### config.mk
export PLATFORM = asap7
export DESIGN_NAME = qkv_feeder
export DESIGN_NICKNAME = d
export VERILOG_FILES = /design/src/rtl/qkv_feeder_pkg.sv /design/src/rtl/qkv_feeder_vec_fifo2.sv /design/src/rtl/qkv_feeder.sv
export SDC_FILE = /design/constraint.sdc
export NUM_CORES = 1
export LEC_CHECK = 0
export ABC_AREA = 1
export BUFFER_PORTS_ARGS = -buffer_cell BUFx2_ASAP7_75t_R
export CORE_ASPECT_RATIO = 1.1
export CORE_UTILIZATION = 30
export CORNER = TC
export DETAILED_ROUTE_END_ITERATION = 6
export GPL_ROUTABILITY_DRIVEN = 0
export HOLD_SLACK_MARGIN = 5.0
export PLACE_DENSITY = 0.61
export SETUP_SLACK_MARGIN = 2.0
export SLEW_MARGIN = 0
export SYNTH_ARGS = -nofsm -noshare
export SYNTH_HDL_FRONTEND = slang
export SYNTH_SLANG_ARGS = --single-unit
### constraint.sdc
# times in ps, capacitances in fF
create_clock -name clk -period 520 [get_ports clk]
set_clock_uncertainty 15 [all_clocks]
set_input_delay 52 -clock clk [delete_from_list [all_inputs] [get_ports clk]]
set_output_delay 52 -clock clk [all_outputs]
set_load 0.5 [all_outputs]
### src/rtl/qkv_feeder_pkg.sv
// Shared vector types and helpers for the QKV feeder that streams SRAM rows
// into the attention PE.
package qkv_feeder_pkg;

   localparam int MAX_EMBEDDING_DIM = 4;
   localparam int ELEM_W            = 8;

   typedef logic [MAX_EMBEDDING_DIM-1:0][ELEM_W-1:0] Q_VECTOR_T;
   typedef logic [MAX_EMBEDDING_DIM-1:0][ELEM_W-1:0] K_VECTOR_T;
   typedef logic [MAX_EMBEDDING_DIM-1:0][ELEM_W-1:0] V_VECTOR_T;

   // A 2-entry buffer can take one more read if, after this cycle's pop,
   // stored entries plus the read already in flight leave a slot free.
   function automatic logic fifo_has_slot(input logic [1:0] count,
                                          input logic       pending,
                                          input logic       popping);
      logic [2:0] used;
      used = {1'b0, count} + {2'b00, pending} - {2'b00, popping};
      return used < 3'd2;
   endfunction

endpackage

### src/rtl/qkv_feeder_vec_fifo2.sv
// Two-entry valid/ready FIFO, parameterized by payload type; output data
// comes straight from storage so it stays stable while valid is held.
module vec_fifo2
   import qkv_feeder_pkg::*;
#(
   parameter type T = logic
) (
   input  logic       clk,
   input  logic       rst,
   input  logic       wr_en,
   input  T           wr_data,
   input  logic       rd_rdy,
   output logic       rd_vld,
   output T           rd_data,
   output logic [1:0] count
);

   T     mem [0:1];
   logic rd_ptr;
   logic wr_ptr;
   logic wr_ok;
   logic pop;

   assign rd_vld  = (count != 2'd0);
   assign rd_data = mem[rd_ptr];
   assign pop     = rd_vld && rd_rdy;
   assign wr_ok   = wr_en && (count != 2'd2);

   // Circular storage with a 1-bit pointer per side; writes to a full
   // buffer are dropped, the feeder's credit check keeps that from happening.
   always_ff @(posedge clk or negedge rst) begin
      if (!rst) begin
         mem[0] <= '0;
         mem[1] <= '0;
         rd_ptr <= 1'b0;
         wr_ptr <= 1'b0;
         count  <= 2'd0;
      end else begin
         if (wr_ok) begin
            mem[wr_ptr] <= wr_data;
            wr_ptr      <= ~wr_ptr;
         end
         if (pop) begin
            rd_ptr <= ~rd_ptr;
         end
         count <= count + {1'b0, wr_ok} - {1'b0, pop};
      end
   end

endmodule

### src/rtl/qkv_feeder.sv
// Streams one Q row followed by every K/V row per query from three SRAMs to
// the PE, with independent valid/ready handshakes per stream.
module qkv_feeder
   import qkv_feeder_pkg::*;
#(
   parameter int ADDR_W = 8
) (
   input  logic              clk,
   input  logic              rst,
   input  logic              start,
   input  logic [ADDR_W:0]   num_q,
   input  logic [ADDR_W:0]   num_kv,
   output logic              busy,
   output logic              done,
   output logic              q_sram_ren,
   output logic [ADDR_W-1:0] q_sram_addr,
   input  Q_VECTOR_T         q_sram_rdata,
   output logic              k_sram_ren,
   output logic [ADDR_W-1:0] k_sram_addr,
   input  K_VECTOR_T         k_sram_rdata,
   output logic              v_sram_ren,
   output logic [ADDR_W-1:0] v_sram_addr,
   input  V_VECTOR_T         v_sram_rdata,
   output logic              Q_vld_out,
   input  logic              Q_rdy_in,
   output Q_VECTOR_T         q_vector,
   output logic              K_vld_out,
   input  logic              K_rdy_in,
   output K_VECTOR_T         k_vector,
   output logic              V_vld_out,
   input  logic              V_rdy_in,
   output V_VECTOR_T         v_vector
);

   typedef enum logic [1:0] {IDLE, RUN, FINISH} state_t;

   localparam logic [ADDR_W:0] ONE = (ADDR_W+1)'(1);

   state_t          state;
   logic [ADDR_W:0] nq_lat;
   logic [ADDR_W:0] nkv_lat;
   logic [ADDR_W:0] q_row;
   logic [ADDR_W:0] kv_rd_cnt;
   logic [ADDR_W:0] k_hs_cnt;
   logic [ADDR_W:0] v_hs_cnt;
   logic [ADDR_W:0] k_hs_next;
   logic [ADDR_W:0] v_hs_next;
   logic            q_rd_pend;
   logic            q_done;
   logic            q_done_next;
   logic            kv_pend;
   logic            kv_issue;
   logic            k_pop;
   logic            v_pop;
   logic            row_complete;
   logic            last_row;
   logic [1:0]      k_count;
   logic [1:0]      v_count;

   assign k_pop = K_vld_out && K_rdy_in;
   assign v_pop = V_vld_out && V_rdy_in;

   // K and V are read in lockstep, so both buffers must have room for the
   // new read on top of whatever is already stored or in flight.
   assign kv_issue = (state == RUN) && (kv_rd_cnt < nkv_lat)
                     && fifo_has_slot(k_count, kv_pend, k_pop)
                     && fifo_has_slot(v_count, kv_pend, v_pop);

   assign k_sram_ren  = kv_issue;
   assign v_sram_ren  = kv_issue;
   assign k_sram_addr = kv_rd_cnt[ADDR_W-1:0];
   assign v_sram_addr = kv_rd_cnt[ADDR_W-1:0];
   assign q_sram_addr = q_row[ADDR_W-1:0];

   // A row is finished once its Q and all K/V handshakes, including any
   // completing this cycle, have been seen.
   always_comb begin
      q_done_next  = q_done | (Q_vld_out & Q_rdy_in);
      k_hs_next    = k_pop ? k_hs_cnt + ONE : k_hs_cnt;
      v_hs_next    = v_pop ? v_hs_cnt + ONE : v_hs_cnt;
      row_complete = (state == RUN) && q_done_next
                     && (k_hs_next == nkv_lat) && (v_hs_next == nkv_lat);
      last_row     = (q_row + ONE) == nq_lat;
   end

   // Pass sequencing, Q read/hold path and per-row bookkeeping.
   always_ff @(posedge clk or negedge rst) begin
      if (!rst) begin
         state      <= IDLE;
         nq_lat     <= '0;
         nkv_lat    <= '0;
         q_row      <= '0;
         kv_rd_cnt  <= '0;
         k_hs_cnt   <= '0;
         v_hs_cnt   <= '0;
         q_rd_pend  <= 1'b0;
         q_done     <= 1'b0;
         kv_pend    <= 1'b0;
         busy       <= 1'b0;
         done       <= 1'b0;
         q_sram_ren <= 1'b0;
         Q_vld_out  <= 1'b0;
         q_vector   <= '0;
      end else begin
         done       <= 1'b0;
         q_sram_ren <= 1'b0;
         q_rd_pend  <= q_sram_ren;
         kv_pend    <= kv_issue;
         q_done     <= q_done_next;
         k_hs_cnt   <= k_hs_next;
         v_hs_cnt   <= v_hs_next;

         if (q_rd_pend) begin
            q_vector  <= q_sram_rdata;
            Q_vld_out <= 1'b1;
         end else if (Q_vld_out && Q_rdy_in) begin
            Q_vld_out <= 1'b0;
         end

         if (kv_issue) begin
            kv_rd_cnt <= kv_rd_cnt + ONE;
         end

         case (state)
            IDLE: begin
               if (start) begin
                  nq_lat    <= num_q;
                  nkv_lat   <= num_kv;
                  busy      <= 1'b1;
                  q_row     <= '0;
                  kv_rd_cnt <= '0;
                  k_hs_cnt  <= '0;
                  v_hs_cnt  <= '0;
                  q_done    <= 1'b0;
                  if ((num_q == '0) || (num_kv == '0)) begin
                     state <= FINISH;
                     done  <= 1'b1;
                  end else begin
                     state      <= RUN;
                     q_sram_ren <= 1'b1;
                  end
               end
            end
            RUN: begin
               if (row_complete) begin
                  kv_rd_cnt <= '0;
                  k_hs_cnt  <= '0;
                  v_hs_cnt  <= '0;
                  q_done    <= 1'b0;
                  if (last_row) begin
                     state <= FINISH;
                     done  <= 1'b1;
                  end else begin
                     q_row      <= q_row + ONE;
                     q_sram_ren <= 1'b1;
                  end
               end
            end
            FINISH: begin
               state <= IDLE;
               busy  <= 1'b0;
            end
            default: begin
               state <= IDLE;
            end
         endcase
      end
   end

   vec_fifo2 #(.T(K_VECTOR_T)) u_k_fifo (
      .clk     (clk),
      .rst     (rst),
      .wr_en   (kv_pend),
      .wr_data (k_sram_rdata),
      .rd_rdy  (K_rdy_in),
      .rd_vld  (K_vld_out),
      .rd_data (k_vector),
      .count   (k_count)
   );

   vec_fifo2 #(.T(V_VECTOR_T)) u_v_fifo (
      .clk     (clk),
      .rst     (rst),
      .wr_en   (kv_pend),
      .wr_data (v_sram_rdata),
      .rd_rdy  (V_rdy_in),
      .rd_vld  (V_vld_out),
      .rd_data (v_vector),
      .count   (v_count)
   );

endmodule

[Word level (Yosys, flattened, before mapping)]
Cells that the tools add are included.
Word-level totals
  register bits after elaboration: 231
  input bits: 120
  logic and storage cells: 158
Cells by class
  add/sub/neg operators: 12
  order comparisons: 9
  equal/unequal tests: 11
  multiplexer cells: 50
  bitwise operators: 10
  reductions and logical operators: 26
Operator list (count)
  $mux 32: 8
  $bwmux 64: 2
  $mux 9: 12
  $pmux 9 s2: 4
  $demux 32 s1: 2
  $add 9x1->9 const B: 4
  $eq 9x9->1: 3
  $logic_not 9->1: 2
  $logic_and 1x1->1: 13
  $mux 1: 13
  $ne 2x2->1 const B: 6
  $reduce_bool 2->1: 5
  $lt 9x9->1: 1
  $ge 2x2->1 const B: 4
  $mux 2: 4
  $not 1->2: 4
  $pmux 1 s2: 4
  $add 2x1->3: 2
  $lt 3x2->1 const B: 2
  $sub 3x1->3: 2
  $add 2x1->2: 2
  $lt 2x1->1 const B: 2
  $not 1->1: 4
  $pmux 2 s2: 1
  other kinds (10): 12

[Depth between registers and ports, before layout]
Gate-level depths: netlist (run 1).
  word-level depth: 9
  depth in mapped cells: 16
  depth with buffers taken out: 15

[By module]
From an unflattened synthesis (run 1), not the netlist that was laid out.
Unflattened totals
  cell total of the unflattened synthesis: 1336
  area, all modules: 191.683 um^2
Modules (own cells, without submodules)
  vec_fifo2: times used 2, cells an instance 305, area an instance 48.624 um^2, sequential area each 25.777 um^2
  qkv_feeder: times used 1, cells an instance 726, area an instance 94.435 um^2, sequential area each 36.013 um^2

[Worst setup path after synthesis (run 1)]
OpenSTA, ideal clock, no wires.
  path kind: register to register
  from: register v_hs_cnt[0]
  to: register kv_rd_cnt[0]
  data arrival time: 428.3 ps
  slack: 57.7 ps
  stages on the path, launching flop included: 13
  buffers on the path: 1
  clock period less this slack: 462.3 ps
  path through: DFFASRHQNx1 > NOR2x1 > NAND2x1 > NOR3x1 > NAND2x1 > NOR2x1 > XOR2x2 > NOR2x1 > OAI21x1 > NOR2x1 > AOI21x1 > BUFx6f > AND3x4
On the way
  cells in the longest elaborated chain, start to end: 6
Ends and longest elaborated chain
  start, declared: line qkv_feeder.sv:45  | logic [ADDR_W:0] v_hs_cnt;
  start signal, assigned: line qkv_feeder.sv:111  | v_hs_cnt <= v_hs_next;
  $add 9x1->9: line qkv_feeder.sv:80  | v_hs_next = v_pop ? v_hs_cnt + ONE : v_hs_cnt;
  $mux 9 (*): line qkv_feeder.sv:80
  $eq 9x9->1 (*): line qkv_feeder.sv:82  | && (k_hs_next == nkv_lat) && (v_hs_next == nkv_lat);
  $logic_and 1x1->1 (*): line qkv_feeder.sv:82
  $mux 9 (*): line qkv_feeder.sv:145  | if (row_complete) begin
  $pmux 9 s2 (*): line qkv_feeder.sv:124  | case (state)
  end signal, assigned: line qkv_feeder.sv:121  | kv_rd_cnt <= kv_rd_cnt + ONE;
  end, declared: line qkv_feeder.sv:43  | logic [ADDR_W:0] kv_rd_cnt;
Mark *: on every way between the ends. The rest lies on a longest branch, timed or not.
A chain may end at the register's enable or synchronous reset.

[Worst setup path after layout (run 1)]
  from: register u_v_fifo.count[0]
  to: register q_row[3]
On the way
  cells in the longest elaborated chain, start to end: 7
Ends and longest elaborated chain
  start, declared: line qkv_feeder_vec_fifo2.sv:15  | output logic [1:0] count
  start signal, assigned: line qkv_feeder_vec_fifo2.sv:46  | count <= count + {1'b0, wr_ok} - {1'b0, pop};
  $reduce_bool 2->1: line qkv_feeder_vec_fifo2.sv:24  | assign rd_vld = (count != 2'd0);
  $logic_and 1x1->1: line qkv_feeder.sv:61  | assign v_pop = V_vld_out && V_rdy_in;
  $mux 9: line qkv_feeder.sv:80
  $eq 9x9->1: line qkv_feeder.sv:82
  $logic_and 1x1->1: line qkv_feeder.sv:82
  $ne 2x2->1 (no line)
  $reduce_and 4->1 (no line)
  end signal, assigned: line qkv_feeder.sv:154  | q_row <= q_row + ONE;
  end, declared: line qkv_feeder.sv:42  | logic [ADDR_W:0] q_row;
No other way between the ends.

==> run metrics, run 1 <==
total power=2.86 mW; IO Port Bufs=247; RSZ-0062 raised after global routing=false; Synth Flop Type=DFFASRHQNx1; Min-Delay Path Class=in2async; Worst slew margin=0.219; CP Buf/Inv Count=2; post-layout net count=2170; CTS tree=done; critical path, cell by cell=INVx1, OAI21x1, NOR3x1, NAND2x1, NOR2x1, XOR2x2, NOR2x1, OAI21x1, NOR2x1, AOI21x1, BUFx3, OAI21x1, NAND2x1; top-area cell type share of the netlist area=0.469; Worst IR Drop VDD=0.00454 V; largest net degree at the start of global routing=83; RR Startpoint=u_v_fifo.count[0]; area leader, netlist=DFFASRHQNx1; most numerous cell in the Yosys netlist=NOR2x1; drt initial violations=228; f_max=2040 MHz; #FFs+latches synth=231; first-pass iteration count of the detailed router=3; first-pass GRT wire length=6880 µm; vias post-DR=13841; gr usage total=0.0711; r2r worst-path depth=13; post-DP HPWL=2980 µm; WL/cell=1.94 µm; yosys synthesis warning count=1; I/O Pins=248; CP Max Fanout=19; Initial Util=0.304; Rows=96; CTS Sinks=231; CP arrival=536 ps; TritonCTS Buffers=15; Lkg Pwr=162 nW; H-tree depth=1; GR Overflow Total=0; area grow syn2layout=31.2%; DIE WIDTH=25.8 µm; WP data required=565 ps; FFs w/ async S/R, synth=1.00; PwrDens=11700 nW/µm²; DRC violations left=0; core area=614 µm²; maxcap violations=0; Final Hold Violating Endpoints=0; Avg Inst Size Synth=0.143 µm²; final setup margin=29.3 ps; Netlist cell types=35; measured slew at the worst slew-check pin=250 ps; # fillers=2848; later-pin clock latency in the skew report=83 ps; Ant. Diodes=0; cell family with most CP delay=simple AND/OR/NAND/NOR gates; die outline area=726 µm²; M4 Wirelength=394 µm; WL M3=2140 µm; startpoint types=flop; Routed WL=4360 µm; fin. max-slew vios=0; Fin Setup TNS=0 ps; outcome=complete, no violations; most instantiated cells after synthesis=NOR2x1, DFFASRHQNx1, AO21x1; Reg clk slew, reported paths=16 ps; dpl ws=32.7 ps; r2r setup slk=29 ps; M2 wire length=1690 µm; root cell of the clock tree=BUFx8; Tcrit/Tclk final=0.944; mapped cell area=187 µm²; crit path kind=reg2reg; register area share after synthesis=0.469; crit end category=flop; Slowest-stage cell, CP=DFFASRHQNx1; Die Ht=28.2 µm; fin crit period=491 ps; DR vias/cell=6.15; clock buffer depth=3; FF-to-FF End=q_row[3]; fraction of layout cells with a size suffix above 1=0.366; CP peak stage delay=74 ps; count of final setup violators=0; Synth area leaders=DFFASRHQNx1, NOR2x1, AO21x1; fin util=0.398; vias in the first global route=13294; Fin Hold WS=5.07 ps; critical path depth=13; cell count after synthesis=1308; ANT nets after route=0
-- cell type report --
cell class | instances | area, µm² | share of cell area
clock buffers | 20 | 4.84 | 0.0198
multi-input cells | 872 | 87.4 | 0.357
flip-flops and latches | 231 | 87.6 | 0.358
clock inverters | 4 | 0.846 | 0.00345
repair buffers | 580 | 43.2 | 0.177
well taps | 192 | 5.60 | 0.0229
tie cells | 231 | 10.1 | 0.0413
inverters | 119 | 5.31 | 0.0217
-- where the power goes --
group	leakage (nW)	total, mW	internal [mW]	switching [mW]
registers	38.3	0.990	0.791	0.199
clock network	7.89	0.388	0.197	0.191
logic	115	1.48	0.762	0.716
total	162	2.86	1.75	1.11
-- kinds of logic after synthesis --
| group | Yosys count | synth area share |
|---|---|---|
| XOR/XNOR | 48 | 0.0413 |
| other | 1 | 0.000234 |
| AO/OA/AOI/OAI | 331 | 0.178 |
| buffers and inverters | 204 | 0.0621 |
| AND/OR/NAND/NOR | 492 | 0.248 |
| adder cells (fa/ha/maj) | 1 | 0.000703 |
| flip-flops | 231 | 0.469 |
-- worst reg2reg max path, stage delays in order (launching register included) --
cell and delay (ps):
DFFASRHQNx1 74, INVx1 29, OAI21x1 35, NOR3x1 41, NAND2x1 38, NOR2x1 31
XOR2x2 48, NOR2x1 15, OAI21x1 18, NOR2x1 19, AOI21x1 14, BUFx3 51
OAI21x1 25, NAND2x1 17
-- registers in the layout (all words and copies together), names as in the netlist, 2 cells and up --
| register | cells |
|---|---|
| q_row | 9 |
| v_hs_cnt | 9 |
| u_v_fifo.count | 2 |
| u_v_fifo.mem | 64 |
| u_k_fifo.count | 2 |
| kv_rd_cnt | 9 |
| state | 2 |
| nkv_lat | 9 |
| q_vector | 32 |
| k_hs_cnt | 9 |
| nq_lat | 9 |
| u_k_fifo.mem | 64 |
-- layout by cell type, fill, tap and decap left out, types with 11 or more instances in the layout --
| cell type | instances |
|---|---|
| NOR2x1 | 257 |
| INVx1 | 113 |
| TIEHIx1 | 231 |
| AO21x1 | 188 |
| AND2x2 | 78 |
| DFFASRHQNx1 | 231 |
| NAND2x1 | 95 |
| XNOR2x2 | 11 |
| OAI21x1 | 41 |
| NAND3x1 | 25 |
| BUFx16f | 12 |
| AOI21x1 | 87 |
| XOR2x2 | 36 |
| BUFx2 | 565 |
-- worst max path at each step --
stage,start,endpoint,slack [ps]
6_report,u_v_fifo.count[0],q_row[3],29
5_1_grt,u_v_fifo.count[0],q_row[3],10
4_1_cts,v_hs_cnt[0],kv_rd_cnt[0],30
3_5_place_dp,u_v_fifo.count[0],q_row[1],33
3_3_place_gp,v_hs_cnt[0],q_row[2],39
2_1_floorplan,v_hs_cnt[0],kv_rd_cnt[0],58
-- metrics by stage --
stage / area [µm²] / instances
after floorplan: 197 / 1538
after global placement: 216 / 1909
after detailed placement: 216 / 1909
after CTS: 243 / 2222
after global routing: 245 / 2249
final: 245 / 2249
-- routing by layer --
layer  share of wire  global-route usage
M2              0.39               0.166
M3              0.49               0.146
M4             0.090              0.0209
M5             0.031              0.0138
M6                 0                   0
M7                 0                   0
-- timing repair --
action / CTS / global route
setup buffers: 0 / 0
hold buffers: 289 / 27
endpoints found under the hold margin: 251 / 35
(Power assumes the default switching activity.)
==> run 2: changes to the inputs <==
==> constraint.sdc (replaced) <==
# times in ps, capacitances in fF
create_clock -name clk -period 595 [get_ports clk]
set_clock_uncertainty 15 [all_clocks]
set_input_delay 59.5 -clock clk [delete_from_list [all_inputs] [get_ports clk]]
set_output_delay 59.5 -clock clk [all_outputs]
set_load 0.5 [all_outputs]
==> run 2 against run 1 <==
Clock power fell by 9.5%. Die area did not move. Via count fell by 1.6%. Flip-flop and latch count did not move. Critical path depth did not move. Utilization fell by 1.1 points. Critical path type unchanged. Critical endpoint is now q_row[1]. Largest cell class unchanged. Largest power group unchanged.
==> run metrics, run 2 (same netlist as run 1, synthesis figures left out) <==
outcome=complete, no violations; post-layout net count=2086; DR vias/cell=6.29; vias post-DR=13624; H-tree depth=1; Reg clk slew, reported paths=17 ps; Routed WL=4320 µm; die outline area=726 µm²; Fin Setup TNS=0 ps; I/O Pins=248; RR Startpoint=u_v_fifo.count[0]; Min-Delay Path Class=in2reg; fin. max-slew vios=0; measured slew at the worst slew-check pin=252 ps; Lkg Pwr=155 nW; area grow syn2layout=27.6%; r2r setup slk=75 ps; Die Ht=28.2 µm; post_cts resized=0; CTS tree=done; f_max=1920 MHz; ANT nets after route=0; first-pass GRT wire length=6870 µm; Worst slew margin=0.212; PwrDens=10300 nW/µm²; CP arrival=568 ps; Worst IR Drop VDD=0.00252 V; TritonCTS Buffers=15; crit path kind=reg2reg; Critical path origin=u_v_fifo.count[0]; largest net degree at the start of global routing=65; post-DP HPWL=3040 µm; fraction of layout cells with a size suffix above 1=0.339; root cell of the clock tree=BUFx8; CP peak stage delay=75 ps; WL M3=2130 µm; M2 wire length=1700 µm; RSZ-0062 raised after global routing=false; Final Hold Violating Endpoints=0; CTS Sinks=231; Rows=96; cts hold-fix bufs=234; clock buffer depth=3; crit end category=flop; fin crit period=520 ps; core area=614 µm²; FF-to-FF End=q_row[1]; critical path, cell by cell=INVx1, OAI21x1, NOR3x1, NAND2x1, NOR2x1, XOR2x2, NOR2x1, OAI21x1, NOR2x1, AOI21x1, BUFx3, OAI21x1, NAND2x1; startpoint types=flop; GR Overflow Total=0; Top Registers=u_k_fifo.mem x64, u_v_fifo.mem x64, q_vector x32; vias in the first global route=13029; most frequent cells in the layout=BUFx2, NOR2x1, DFFASRHQNx1, TIEHIx1, AO21x1; WL/cell=1.99 µm; Initial Util=0.304; CP Max Fanout=11; drt initial violations=217; WP data required=643 ps; r2r worst-path depth=13; CP endpoint=q_row[1]; total power=2.46 mW; Slowest-stage cell, CP=DFFASRHQNx1; DRC violations left=0; IO Port Bufs=247; M4 Wirelength=372 µm; count of final setup violators=0; later-pin clock latency in the skew report=83 ps; first-pass iteration count of the detailed router=2; buffer count from post-CTS setup fixing=0; Ant. Diodes=0; most common library cell in the layout ignoring fill and taps=BUFx2; DIE WIDTH=25.8 µm; Tcrit/Tclk final=0.875; gr usage total=0.0714; maxcap violations=0
[run 2: changes by cell type in the layout (fill, tap and decap cells not counted), moves of 3 or more]
cell,previous run,this run
BUFx3,9,12
BUFx6f,8,4
BUFx2,565,481
INVx3,1,4
[run 2: power by group]
part	internal (mW)	leakage [nW]	switching, mW
Combinational	0.628	108	0.612
Clock	0.185	8.41	0.166
Sequential	0.691	38.3	0.175
[run 2: layer usage]
metal	global-route usage	share of wire	vias up
M3	0.147	0.49	689
M5	0.0134	0.029	0
M2	0.168	0.39	7593
M1	-	-	5215
M6	0	0	0
M7	0	0	-
M4	0.0192	0.086	127
[run 2: metrics by stage]
step	util	instances	hold slack, ps	setup WS [ps]	cell area (µm²)
after floorplan	-	1538	23.3	133	197
after global placement	0.351	1907	36.8	85.7	216
after detailed placement	0.351	1907	37.3	75.8	216
after CTS	0.388	2166	9.31	77.8	238
after global routing	0.388	2166	7.81	56.9	238
final	0.388	2166	12.7	74.5	238
[run 2: worst max-delay path, delay by kind of cell, from the launching register on]
family | cells | cell delay, ps
flops | 1 | 75
compound gates | 4 | 119
simple gates | 6 | 159
buf+inv | 2 | 78
xor+xnor | 1 | 47
[run 2: worst min path at each step]
| stage | cells past startpoint | slack (ps) | startpoint | end |
|---|---|---|---|---|
| finish | 4 | 13 | Q_rdy_in | Q_vld_out |
| CTS | 4 | 9 | q_sram_rdata[11] | q_vector[11] |
| global placement | 1 | 37 | q_sram_ren | q_rd_pend |
| detailed placement | 1 | 37 | q_sram_ren | q_rd_pend |
| floorplan | 0 | 23 | rst | Q_vld_out |
| global route | 4 | 8 | q_sram_rdata[0] | q_vector[0] |
[run 2: layout make-up]
class / count / area (µm²)
clock buffers: 20 / 5.18
flip-flops and latches: 231 / 87.6
multi-input cells: 872 / 87.4
repair buffers: 496 / 36.6
clock inverters: 5 / 0.408
well taps: 192 / 5.60
fillers: 2879 / 376
tie cells: 231 / 10.1
inverters: 119 / 5.31
==> run 3: changes to the inputs <==
==> constraint.sdc (replaced) <==
# times in ps, capacitances in fF
create_clock -name clk -period 595 [get_ports clk]
set_clock_uncertainty 15 [all_clocks]
set_input_delay 89.25 -clock clk [delete_from_list [all_inputs] [get_ports clk]]
set_output_delay 89.25 -clock clk [all_outputs]
set_load 0.5 [all_outputs]
==> run 3 against run 2 <==
Critical path depth is the same. Largest power group unchanged. Die area is the same. Non-clock buffer count shrank 225. Total power shrank 1.2%. Critical path type unchanged. Global-route usage shrank 0.38 points. Critical endpoint is now q_row[4].
==> run metrics, run 3 (same netlist as run 1, synthesis figures left out) <==
crit end category=flop; buffer count from post-CTS setup fixing=0; clock buffer depth=3; DRC violations left=0; logic gate share of total power=0.500; vias in the first global route=11859; TritonCTS Buffers=15; most common library cell in the layout ignoring fill and taps=NOR2x1; fin crit period=518 ps; critical path, cell by cell=INVx1, OAI21x1, NOR3x1, NAND2x1, NOR2x1, XOR2x2, NOR2x1, OAI21x1, NOR2x1, AOI21x1, BUFx6f, OAI21x1, NAND2x1; CTS Sinks=231; clock share of power=0.144; Die Ht=28.2 µm; f_max=1930 MHz; Top Registers=u_k_fifo.mem x64, u_v_fifo.mem x64, q_vector x32; I/O Pins=248; cts hold-fix bufs=1; drt initial violations=231; dpl cell area=216 µm²; H-tree depth=1; root cell of the clock tree=BUFx8; M4 Wirelength=360 µm; final setup margin=77.4 ps; GR Overflow Total=0; ANT nets after route=0; crit path kind=reg2reg; CP arrival=563 ps; die outline area=726 µm²; count of final setup violators=0; DR vias/cell=6.40; Sw Ratio=0.391; CP peak stage delay=76 ps; fin. max-slew vios=0; Tcrit/Tclk final=0.870; Initial Util=0.304; CP Max Fanout=11; CTS tree=done; Reg clk slew, reported paths=18 ps; Min-Delay Path Class=in2async; post_cts resized=0; maxcap violations=0; post-DP HPWL=3040 µm; fraction of layout cells with a size suffix above 1=0.254; Slowest-stage cell, CP=DFFASRHQNx1; Fin Setup TNS=0 ps; CP Buf/Inv Count=2; WL M3=1980 µm; Routed WL=4120 µm; measured slew at the worst slew-check pin=233 ps; largest net degree at the start of global routing=92; DIE WIDTH=25.8 µm; RR Startpoint=u_v_fifo.count[0]; Lkg Pwr=140 nW; Ant. Diodes=0; Critical path origin=u_v_fifo.count[0]; M2 wire length=1650 µm; later-pin clock latency in the skew report=84 ps; outcome=complete, no violations; RSZ-0062 raised after global routing=false; first-pass iteration count of the detailed router=3; Rows=96; cell area after layout=222 µm²; dpl ws=83.4 ps; most frequent cells in the layout=NOR2x1, BUFx2, DFFASRHQNx1, TIEHIx1, AO21x1; total power=2.43 mW; PwrDens=10900 nW/µm²; gr usage total=0.0676; Flop pwr share=0.356; core area=614 µm²; first-pass GRT wire length=6440 µm; post-layout net count=1861; area grow syn2layout=19.0%; Final Hold Violating Endpoints=0; WP data required=640 ps; Worst slew margin=0.272; WL/cell=2.13 µm; IO Port Bufs=247; cell internal pwr=1.48 mW; Worst IR Drop VDD=0.00316 V; startpoint types=flop; vias post-DR=12414; cell family with most CP delay=simple AND/OR/NAND/NOR gates; Sw Pwr=948 µW
## run 3: layer usage
metal  vias up  GRT usage  share of wire
M1        4765          -              -
M2        6923      0.162           0.40
M3         595      0.134           0.48
M4         131     0.0196          0.087
M5           0     0.0147          0.033
M6           0          0              0
M7           -          0              0
## run 3: path summary, 6_finish.rpt
kind / to / slack [ps] / depth (start not counted)
max in group asynchronous: nq_lat[4] / 374 / 3
min in group clk: q_vector[3] / 12 / 2
hold reg to reg: q_rd_pend / 33 / 1
setup / recovery: q_row[4] / 77 / 13
hold / removal: u_k_fifo.mem[16] / 9 / 2
setup reg to reg: q_row[4] / 77 / 13
## run 3: power by group through the flow
stage               registers (mW)  clock network, mW  logic [mW]
floorplan                    0.844                  0       0.976
global placement             0.872                  0        1.22
detailed placement           0.876                  0        1.22
CTS                          0.867              0.357        1.23
global route                 0.878              0.371        1.29
finish                       0.865              0.348        1.21
## run 3: stage by stage
stage | utilization | hold slack, ps | instances
detailed placement | 0.351 | 36.6 | 1910
CTS | 0.361 | 5.84 | 1935
global route | 0.361 | 5.19 | 1940
floorplan | - | 34.1 | 1538
global placement | 0.351 | 36.3 | 1910
finish | 0.361 | 9.06 | 1940
## run 3: cell type report
| class | instances | area [µm²] |
|---|---|---|
| Sequential cell | 231 | 87.6 |
| Multi-Input combinational cell | 872 | 87.4 |
| Clock buffer | 17 | 4.78 |
| Tap cell | 192 | 5.60 |
| Tie cell | 231 | 10.1 |
| Fill cell | 2927 | 392 |
| Inverter | 119 | 5.31 |
| Timing Repair Buffer | 271 | 20.3 |
| Clock inverter | 7 | 0.933 |
